File: src/rtl/handshake_link.sv
// Self-contained valid/ready link: buffered master, LFSR-backpressured slave, rx beat reporting.
// Latency: put to bus valid one edge, bus accept to rx_valid one edge.
// Backpressure: put_ready drops when the master buffer is full; bus ready is constant or LFSR-driven.

// Generic synchronous FIFO with registered storage and head-of-queue read data.
// Latency: a write becomes visible at rd_dat/rd_vld after the next edge.
// Backpressure: wr_rdy low while full; a write that arrives while full is ignored.
module handshake_fifo #(
    parameter int W     = 8,
    parameter int DEPTH = 4
) (
    input  logic         clk,
    input  logic         rst,
    input  logic         wr_vld,
    output logic         wr_rdy,
    input  logic [W-1:0] wr_dat,
    output logic         rd_vld,
    input  logic         rd_rdy,
    output logic [W-1:0] rd_dat
);
    localparam int AW = $clog2(DEPTH);
    localparam logic [AW:0] FULL_CNT = (AW+1)'(DEPTH);

    logic [W-1:0]  mem [DEPTH];
    logic [AW-1:0] wr_ptr;
    logic [AW-1:0] rd_ptr;
    logic [AW:0]   count;
    logic          push;
    logic          pop;

    assign wr_rdy = (count != FULL_CNT);
    assign rd_vld = (count != '0);
    assign rd_dat = mem[rd_ptr];
    assign push   = wr_vld && wr_rdy;
    assign pop    = rd_vld && rd_rdy;

    always_ff @(posedge clk or negedge rst) begin
        if (!rst) begin
            for (int i = 0; i < DEPTH; i++) begin
                mem[i] <= '0;
            end
            wr_ptr <= '0;
            rd_ptr <= '0;
            count  <= '0;
        end else begin
            if (push) begin
                mem[wr_ptr] <= wr_dat;
                wr_ptr      <= wr_ptr + AW'(1);
            end
            if (pop) begin
                rd_ptr <= rd_ptr + AW'(1);
            end
            case ({push, pop})
                2'b10:   count <= count + (AW+1)'(1);
                2'b01:   count <= count - (AW+1)'(1);
                default: count <= count;
            endcase
        end
    end
endmodule

// Link top: put port feeds the master FIFO, bus handshake to the slave, slave reports beats.
// Latency: one edge put->valid, one edge valid&&ready->rx_valid; 1 beat/cycle with ready high.
// Backpressure: ready low holds valid/data stable; FIFO full drops put_ready.
module handshake_link #(
    parameter int          DATA_BITS    = 8,
    parameter bit          ALWAYS_READY = 1'b1,
    parameter int          FIFO_DEPTH   = 4,
    parameter logic [15:0] LFSR_SEED    = 16'hACE1
) (
    input  logic                 clk,
    input  logic                 rst,
    input  logic                 put_valid,
    input  logic [DATA_BITS-1:0] put_data,
    output logic                 put_ready,
    output logic                 valid,
    output logic                 ready,
    output logic [DATA_BITS-1:0] data,
    output logic                 rx_valid,
    output logic [DATA_BITS-1:0] rx_data,
    output logic [15:0]          beat_count
);
    logic live;
    logic xfer;

    handshake_fifo #(
        .W     (DATA_BITS),
        .DEPTH (FIFO_DEPTH)
    ) u_fifo (
        .clk    (clk),
        .rst    (rst),
        .wr_vld (put_valid),
        .wr_rdy (put_ready),
        .wr_dat (put_data),
        .rd_vld (valid),
        .rd_rdy (ready),
        .rd_dat (data)
    );

    // live keeps ready low during reset and the partial cycle after release
    always_ff @(posedge clk or negedge rst) begin
        if (!rst) begin
            live <= 1'b0;
        end else begin
            live <= 1'b1;
        end
    end

    generate
        if (ALWAYS_READY) begin : g_const_ready
            assign ready = live;
        end else begin : g_lfsr_ready
            logic [15:0] lfsr;
            logic [1:0]  stall_cnt;
            logic        fb;

            // Fibonacci taps 16,14,13,11 in right-shift form
            assign fb    = lfsr[0] ^ lfsr[2] ^ lfsr[3] ^ lfsr[5];
            assign ready = live && (lfsr[0] || (stall_cnt == 2'd3));

            always_ff @(posedge clk or negedge rst) begin
                if (!rst) begin
                    lfsr      <= LFSR_SEED;
                    stall_cnt <= 2'd0;
                end else if (live) begin
                    lfsr      <= {fb, lfsr[15:1]};
                    stall_cnt <= ready ? 2'd0 : stall_cnt + 2'd1;
                end
            end
        end
    endgenerate

    assign xfer = valid && ready;

    always_ff @(posedge clk or negedge rst) begin
        if (!rst) begin
            rx_valid   <= 1'b0;
            rx_data    <= '0;
            beat_count <= 16'd0;
        end else begin
            rx_valid <= xfer;
            if (xfer) begin
                rx_data    <= data;
                beat_count <= beat_count + 16'd1;
            end
        end
    end
endmodule

File: config.mk
export PLATFORM = ihp-sg13g2
export DESIGN_NAME = handshake_link
export DESIGN_NICKNAME = d
export VERILOG_FILES = /design/src/rtl/handshake_link.sv
export SDC_FILE = /design/constraint.sdc
export NUM_CORES = 1
export LEC_CHECK = 0
export BUFFER_PORTS_ARGS = -buffer_cell sg13g2_buf_2
export CORE_ASPECT_RATIO = 0.9
export CORE_MARGIN = 20
export CORE_UTILIZATION = 50
export CTS_BUF_LIST = sg13g2_buf_2 sg13g2_buf_4 sg13g2_buf_8
export CTS_CLUSTER_DIAMETER = 100
export CTS_CLUSTER_SIZE = 5
export DETAILED_ROUTE_END_ITERATION = 7
export GPL_ROUTABILITY_DRIVEN = 0
export PLACE_DENSITY_LB_ADDON = 0.1
export SYNTH_ARGS = -nofsm -noshare
export SYNTH_HDL_FRONTEND = slang
export SYNTH_HIERARCHICAL = 1
export SYNTH_SLANG_ARGS = --single-unit
File: constraint.sdc
create_clock -name clk -period 1.9 [get_ports clk]
set_input_delay 0.38 -clock clk [delete_from_list [all_inputs] [get_ports clk]]
set_output_delay 0.38 -clock clk [all_outputs]
set_load 0.005 [all_outputs]
==> results of run 1 <==
[per-stage QoR]
stage	area [µm²]	utilization [%]	hold WS (ns)	std cells	setup slack, ns
2_1_floorplan	5170	-	0.268	198	0.698
3_3_place_gp	5600	58.0	0.268	254	0.556
3_5_place_dp	5600	58.0	0.274	254	0.554
4_1_cts	6080	62.9	0.252	286	0.237
5_1_grt	6080	62.9	0.242	286	0.179
6_report	6080	62.9	0.265	286	0.276
[where the power goes]
group / internal (µW) / switching, µW
sequential: 2640 / 263
combinational: 787 / 424
clock: 657 / 400
[cells in the mapped netlist]
library cell / instances
nor3_2: 2
nor4_2: 1
nor2_1: 4
nand2b_1: 3
o21ai_1: 4
buf_1: 4
and3_1: 1
and2_1: 2
mux4_1: 8
and4_1: 1
a221oi_1: 1
nor2_2: 1
nand2b_2: 1
a21oi_1: 3
buf_8: 1
nor2b_1: 3
or2_1: 1
inv_1: 3
buf_16: 1
tiehi: 1
nor3_1: 3
nand2_1: 10
dfrbpq_1: 65
xnor2_1: 15
a21o_1: 1
buf_4: 1
xor2_1: 5
mux2_1: 41
nand4_1: 2
nand3_1: 9
[cell type report]
| cell class | instances | area, µm² |
|---|---|---|
| multi-input cells | 122 | 1850 |
| clock inverters | 15 | 81.6 |
| repair buffers | 63 | 544 |
| flip-flops and latches | 65 | 3180 |
| inverters | 3 | 16.3 |
| fillers | 473 | 3590 |
| clock buffers | 17 | 392 |
| tie cells | 1 | 7.26 |
[worst max-delay path by stage]
stage | endpoint | cells past startpoint
6_report | data[5] | 3
5_1_grt | data[5] | 3
4_1_cts | data[5] | 3
3_5_place_dp | u_fifo/mem[12] | 4
3_3_place_gp | u_fifo/mem[28] | 4
2_1_floorplan | beat_count[14] | 7
[per-layer routing]
| layer | global-route usage (%) | vias to the layer above | share of wire (%) |
|---|---|---|---|
| Metal4 | 0 | 0 | 0.76 |
| Metal1 | - | 925 | - |
| Metal5 | 0 | - | 0 |
| Metal3 | 9.79 | 12 | 48 |
| Metal2 | 13.7 | 789 | 51 |
[sequential cells by signal, summed over array words and instances, names as in the netlist]
register,cells
rx_data,8
ready,1
u_fifo/mem,32
beat_count,16
u_fifo/wr_ptr,2
u_fifo/rd_ptr,2
rx_valid,1
u_fifo/count,3
[cell families after synthesis]
| group | after synthesis |
|---|---|
| flops | 65 |
| mux | 49 |
| simple gates | 44 |
| xor+xnor | 20 |
| buf+inv | 10 |
| compound gates | 9 |
| other cells | 1 |
==> impl_metrics.tcl, run 1 <==
set metrics [dict create \
    syn-instance-count 198 \
    period_share_pct 85.5 \
    period_minus_slack_ns 1.62 \
    port_buffers 46 \
    routed-wl-metal3_mm 3.80 \
    grt_usage_pct 5.75 \
    synth-simple-area-share_pct 8.14 \
    peakVddDrop_mv 20.1 \
    rsz0062_at_grt "false" \
    yosys.area_share.xor_xnor_pct 5.61 \
    synthesis.area_um2 5170 \
    synth-compound-area-share_pct 1.75 \
    final_antenna_net_count 0 \
    coreArea_um2 9670 \
    rows 24 \
    power_uw 5170 \
    netlist_top_cells_area "dfrbpq_1 (62%), mux2_1 (14%), mux4_1 (5.9%)" \
    hold_viol_final 0 \
    pin_count 47 \
    cts-resized-gates 0 \
    required_ns 1.52 \
    grt_max_degree 17 \
    status "finished, violations left" \
    floorplan.initialDensity_pct 53.5 \
    hpwl_mm 5.62 \
    die_w_um 147 \
    powerDensity_nw_per_um2 852 \
    clk_pin_slew_worst_paths_ns 0.03 \
    critPathMaxFanout 7 \
    min_path_type "input port to flop" \
    synth_comb_area_leader "multiplexers" \
    netlist-cell-type-count 30 \
    layout_common_cells "dfrbpq_1 (65), buf_2 (48), mux2_1 (41)" \
    grt_pass1_vias 1910 \
    wl_metal4_um 60 \
    numCtsBuffers 17 \
    area.growth.synth_to_final_pct 17.5 \
    wl_per_cell_um 27.7 \
    htree_levels 4 \
    startpoint_type "flop" \
    crit_family "flip-flops" \
    grt_overflow 0 \
    final_nets 284 \
    drive_above_1_share_pct 24.5 \
    cts_buffer_depth 2 \
    drt_first_pass_iters 4 \
    ys_seq_elements 65 \
    drv_fanout 1 \
    min_to "u_fifo/mem[3]" \
    synth.mux.area_fraction_pct 20.3 \
    cts_sinks 65 \
    cts_tree "done" \
    r2r_setup_slack_ns 0.58 \
    ctsHoldBuffers 0 \
    hold_start "put_data[3]" \
    drcViolationCount 0 \
    metal2Wirelength_mm 4.06 \
    cpPeakStageDelay_ns 0.34 \
    max_cap_viol_count 0 \
    synth.avg_cell_area_um2 26.1 \
    antenna_cells 0 \
    setup_viol 0 \
    p_leak_uw 0.266 \
    antenna_found_initial 0 \
    r2r-start "u_fifo/count[2]" \
    worst_path_max_delay_cell "dfrbpq_1" \
    worst-r2r-cell-count 5 \
    synth_top_area_share_pct 61.6 \
    die_area_um2 20100 \
    synth_seq_area_share_pct 61.6 \
    num_vias 1726 \
    drt_iter0_markers 62 \
    fp.dieH_um 136 \
    cts-root-buf "buf_4" \
    clk_latency_ns 0.33 \
    final_common_cell "dfrbpq_1" \
    cpMostUsedCell "buf_2" \
    worst_slew_pin_slew_ns 0.438 \
    relSlewSlack_pct 82.5 \
    fin_setup_tns_ns 0 \
    syn_nets 209 \
    fin_worst_skew_ns 0.00335 \
    synth_largest_area_cell "dfrbpq_1" \
    crit_buf_inv 2 \
    crit_start "u_fifo/rd_ptr[0]" \
    grt_first_pass_wirelength_mm 12.3 \
    yosysWarnings 4 \
    r2r_end "beat_count[15]" \
    taps 0 \
    drt_wl_total_mm 7.92 \
    drt-vias-per-instance 6.03 \
    cts_setup_buffers 0 \
    critPathKind "flop to output pin" \
    violations "fanout limit" \
    worstSetupEndpointType "output pin" \
    drv_slew 0 \
    cp.arrival_ns 1.24 \
    min_path_cells 2 \
    fmax_mhz 616 \
    crit_chain "buf_2 > mux4_1 > buf_2" \
]
No activity file was read; power rests on OpenSTA's default activity.
==> inputs of run 2 (changes only) <==
==> constraint.sdc (replaced) <==
create_clock -name clk -period 2.1 [get_ports clk]
set_input_delay 0.42 -clock clk [delete_from_list [all_inputs] [get_ports clk]]
set_output_delay 0.42 -clock clk [all_outputs]
set_load 0.005 [all_outputs]
==> impl_metrics.tcl, run 2 (same netlist as run 1, synthesis figures left out) <==
set metrics [dict create \
    status "finished, violations left" \
    violations "fanout limit" \
    drv_fanout 1 \
    drv_slew 0 \
    hold_viol_final 0 \
    die_w_um 147 \
    pin_count 47 \
    startpoint_type "flop" \
    antenna_cells 0 \
    critPathKind "flop to output pin" \
    grt_max_degree 17 \
    routed-wl-metal3_mm 3.75 \
    grt_pass1_vias 1880 \
    rsz0062_at_grt "false" \
    layout_common_cells "dfrbpq_1 (65), buf_2 (46), mux2_1 (41)" \
    cts_setup_buffers 0 \
    floorplan.initialDensity_pct 53.5 \
    relSlewSlack_pct 82.1 \
    clk_latency_ns 0.33 \
    hold_ws_ns 0.277 \
    metal2Wirelength_mm 4.35 \
    final_antenna_net_count 0 \
    powerDensity_nw_per_um2 770 \
    num_vias 1702 \
    area.growth.synth_to_final_pct 17.6 \
    cts_buffer_depth 2 \
    hpwl_mm 5.90 \
    drt-vias-per-instance 5.93 \
    min_path_type "flop to flop" \
    clk_pin_slew_worst_paths_ns 0.03 \
    max_cap_viol_count 0 \
    peakVddDrop_mv 6.39 \
    period_minus_slack_ns 1.73 \
    regMostFlops "u_fifo/mem" \
    drt_wl_total_mm 8.11 \
    grt_overflow 0 \
    setup_viol 0 \
    htree_levels 4 \
    fmax_mhz 576 \
    period_share_pct 82.6 \
    ctsHoldBuffers 0 \
    grt_first_pass_wirelength_mm 12.5 \
    fin_setup_tns_ns 0 \
    required_ns 1.68 \
    taps 0 \
    cts_tree "done" \
    antenna_found_initial 0 \
    critPathMaxFanout 8 \
    top_regs "u_fifo/mem x32, beat_count x16, rx_data x8" \
    port_buffers 46 \
    cts-resized-gates 0 \
    fp.dieH_um 136 \
    final_common_cell "dfrbpq_1" \
    wl_per_cell_um 28.2 \
    fillers 470 \
    worstSetupEndpointType "output pin" \
    die_area_um2 20100 \
    cts-root-buf "buf_4" \
    drcViolationCount 0 \
    drt_iter0_markers 83 \
    cts_sinks 65 \
    largest_reg_flops 32 \
    drive_above_1_share_pct 23.7 \
    p_leak_uw 0.264 \
    numCtsBuffers 17 \
    coreArea_um2 9670 \
    rows 24 \
    drt_first_pass_iters 4 \
    cp.arrival_ns 1.31 \
    fin_worst_skew_ns 0.00201 \
    final_nets 285 \
    worst_slew_pin_slew_ns 0.450 \
    grt_usage_pct 5.87 \
    wl_metal4_um 12 \
]
## run 2: cell count changes in the layout (fill, tap and decap cells not counted)
| cell | previous run | this run |
|---|---|---|
| buf_1 | 15 | 18 |
| buf_2 | 48 | 46 |
## run 2: power breakdown
group	switching, µW	internal, µW
clock network	357	595
logic	391	711
registers	238	2390
## run 2: area by class of cell
type / count / area (µm²) / share of cell area, %
clock inverter: 15 / 81.6 / 1.34
inverter: 3 / 16.3 / 0.269
sequential: 65 / 3180 / 52.4
tie: 1 / 7.26 / 0.119
timing repair buffer: 64 / 548 / 9.01
clock buffer: 17 / 392 / 6.45
multi-input combinational: 122 / 1850 / 30.4
## run 2: metrics by stage
step / util, % / area (µm²) / worst slack (ns) / power (µW) / cells
floorplan: - / 5170 / 0.898 / 3390 / 198
global placement: 58.0 / 5610 / 0.696 / 3760 / 255
detailed placement: 58.0 / 5610 / 0.698 / 3780 / 255
CTS: 62.9 / 6080 / 0.341 / 4740 / 287
global route: 62.9 / 6080 / 0.298 / 4900 / 287
finish: 62.9 / 6080 / 0.365 / 4680 / 287
## run 2: metal layers
layer / up-vias / GRT usage (%) / part of all wire (%)
Metal2: 771 / 14.2 / 54
Metal5: - / 0 / 0
Metal1: 925 / - / -
Metal4: 0 / 0 / 0.15
Metal3: 6 / 9.88 / 46
## run 2: worst max-delay path: stages, from the launching register on
cell	delay, ns
dfrbpq_1	0.38
buf_1	0.24
mux4_1	0.27
buf_2	0.09
## run 2: path summary, 6_finish.rpt
kind,startpoint,to,slack [ns],depth (start not counted)
max in group asynchronous,rst,rx_data[0],1.26,3
hold / removal,beat_count[15],beat_count[15],0.28,1
hold reg to reg,beat_count[15],beat_count[15],0.28,1
min in group asynchronous,rst,u_fifo/mem[21],0.32,1
setup reg to reg,u_fifo/count[0],u_fifo/mem[31],0.73,5
setup / recovery,u_fifo/rd_ptr[0],data[6],0.37,3
==> inputs of run 3 (changes only) <==
==> constraint.sdc (replaced) <==
create_clock -name clk -period 1.65 [get_ports clk]
set_input_delay 0.33 -clock clk [delete_from_list [all_inputs] [get_ports clk]]
set_output_delay 0.33 -clock clk [all_outputs]
set_load 0.005 [all_outputs]
==> impl_metrics.tcl, run 3 (same netlist as run 1, synthesis figures left out) <==
set metrics [dict create \
    multi_input_area_um2 1850 \
    fin_setup_tns_ns 0 \
    startpoint_type "flop" \
    required_ns 1.32 \
    p_leak_uw 0.264 \
    rsz0062_at_grt "false" \
    period_share_pct 91.7 \
    coreArea_um2 9670 \
    relSlewSlack_pct 87.0 \
    fin_ws_ns 0.138 \
    status "finished, violations left" \
    worstSetupEndpointType "output pin" \
    r2r_setup_slack_ns 0.32 \
    drt-vias-per-instance 5.89 \
    grt_max_degree 17 \
    hold_ws_ns 0.216 \
    wl_metal4_um 7 \
    period_minus_slack_ns 1.51 \
    power_uw 5970 \
    routed-wl-metal3_mm 3.73 \
    regMostFlops "u_fifo/mem" \
    fmax_mhz 661 \
    cts_buffer_depth 2 \
    drv_fanout 1 \
    antenna_cells 0 \
    cpPeakStageDelay_ns 0.28 \
    worst_path_max_delay_cell "dfrbpq_1" \
    fillers 472 \
    setup_viol 0 \
    crit_chain "buf_4 > mux4_1 > buf_2" \
    clk_latency_ns 0.33 \
    cp.arrival_ns 1.18 \
    hold_viol_final 0 \
    drive_above_1_share_pct 24.6 \
    min_path_cells 2 \
    violations "fanout limit" \
    wl_per_cell_um 27.9 \
    die_w_um 147 \
    top_regs "u_fifo/mem x32, beat_count x16, rx_data x8" \
    cts_sinks 65 \
    final_common_cell "dfrbpq_1" \
    cts-resized-gates 0 \
    place_ws_ns 0.342 \
    grt_pass1_vias 1901 \
    hpwl_mm 5.83 \
    drt_first_pass_iters 4 \
    worst_slew_pin_slew_ns 0.326 \
    rows 24 \
    grt_usage_pct 5.87 \
    critPathKind "flop to output pin" \
    fin_area_um2 6110 \
    drcViolationCount 0 \
    cts_tree "done" \
    floorplan.initialDensity_pct 53.5 \
    cts_setup_buffers 0 \
    r2r_end "beat_count[14]" \
    pin_count 47 \
    final-seq-area_um2 3180 \
    r2r-start "u_fifo/count[2]" \
    metal2Wirelength_mm 4.34 \
    drv_slew 0 \
    final_antenna_net_count 0 \
    grt_first_pass_wirelength_mm 12.5 \
    critPathMaxFanout 7 \
    largest_reg_flops 32 \
    placed_area_um2 5630 \
    powerDensity_nw_per_um2 978 \
    min_to "u_fifo/mem[18]" \
    ctsHoldBuffers 0 \
    drt_wl_total_mm 8.07 \
    clk_pin_slew_worst_paths_ns 0.03 \
    area.growth.synth_to_final_pct 18.1 \
    drt_iter0_markers 57 \
    fin_worst_skew_ns 0.00326 \
    htree_levels 4 \
    antenna_found_initial 0 \
    top_layer "Metal4" \
    port_buffers 46 \
    worst-r2r-cell-count 5 \
    peakVddDrop_mv 6.48 \
    min_path_type "input port to flop" \
    taps 0 \
    numCtsBuffers 17 \
    layout_common_cells "dfrbpq_1 (65), buf_2 (48), mux2_1 (41)" \
    max_cap_viol_count 0 \
    num_vias 1702 \
    final_nets 287 \
    cts-root-buf "buf_4" \
    die_area_um2 20100 \
    grt_overflow 0 \
    fp.dieH_um 136 \
    hold_start "put_data[2]" \
]
==> run 3: cell count changes in the layout (fill, tap and decap cells not counted) <==
cell	before	now
buf_4	1	2
buf_1	18	17
buf_2	46	48
==> run 3: critical path, delay by kind of cell (launching register included) <==
| kind | cells | cell delay [ns] |
|---|---|---|
| buffers and inverters | 2 | 0.30 |
| flip-flops | 1 | 0.28 |
| multiplexers | 1 | 0.27 |
==> run 3: worst max-delay path by stage <==
stage,start,endpoint
2_1_floorplan,u_fifo/count[1],beat_count[14]
6_report,u_fifo/rd_ptr[0],data[1]
3_5_place_dp,u_fifo/count[2],beat_count[14]
4_1_cts,u_fifo/rd_ptr[0],data[1]
3_3_place_gp,u_fifo/count[2],beat_count[15]
5_1_grt,u_fifo/rd_ptr[0],data[1]
==> run 3: area by class of cell <==
cell class	instances	area share [%]
clock buffers	17	6.42
repair buffers	66	9.39
tie cells	1	0.119
clock inverters	15	1.34
multi-input cells	122	30.3
inverters	3	0.267
flip-flops and latches	65	52.2
==> run 3: metrics by stage <==
step                cells  util (%)
global route          289      63.2
detailed placement    257      58.3
finish                289      63.2
global placement      257      58.3
floorplan             198         -
CTS                   289      63.2
==> run 3: routing by layer <==
| metal | vias up | GRT usage, % |
|---|---|---|
| Metal3 | 2 | 9.69 |
| Metal2 | 765 | 14.4 |
| Metal1 | 935 | - |
| Metal5 | - | 0 |
| Metal4 | 0 | 0 |
==> run 3: power breakdown <==
group	total [µW]	internal (µW)	switching, µW
Clock	1210	756	455
Combinational	1430	915	513
Sequential	3330	3040	291
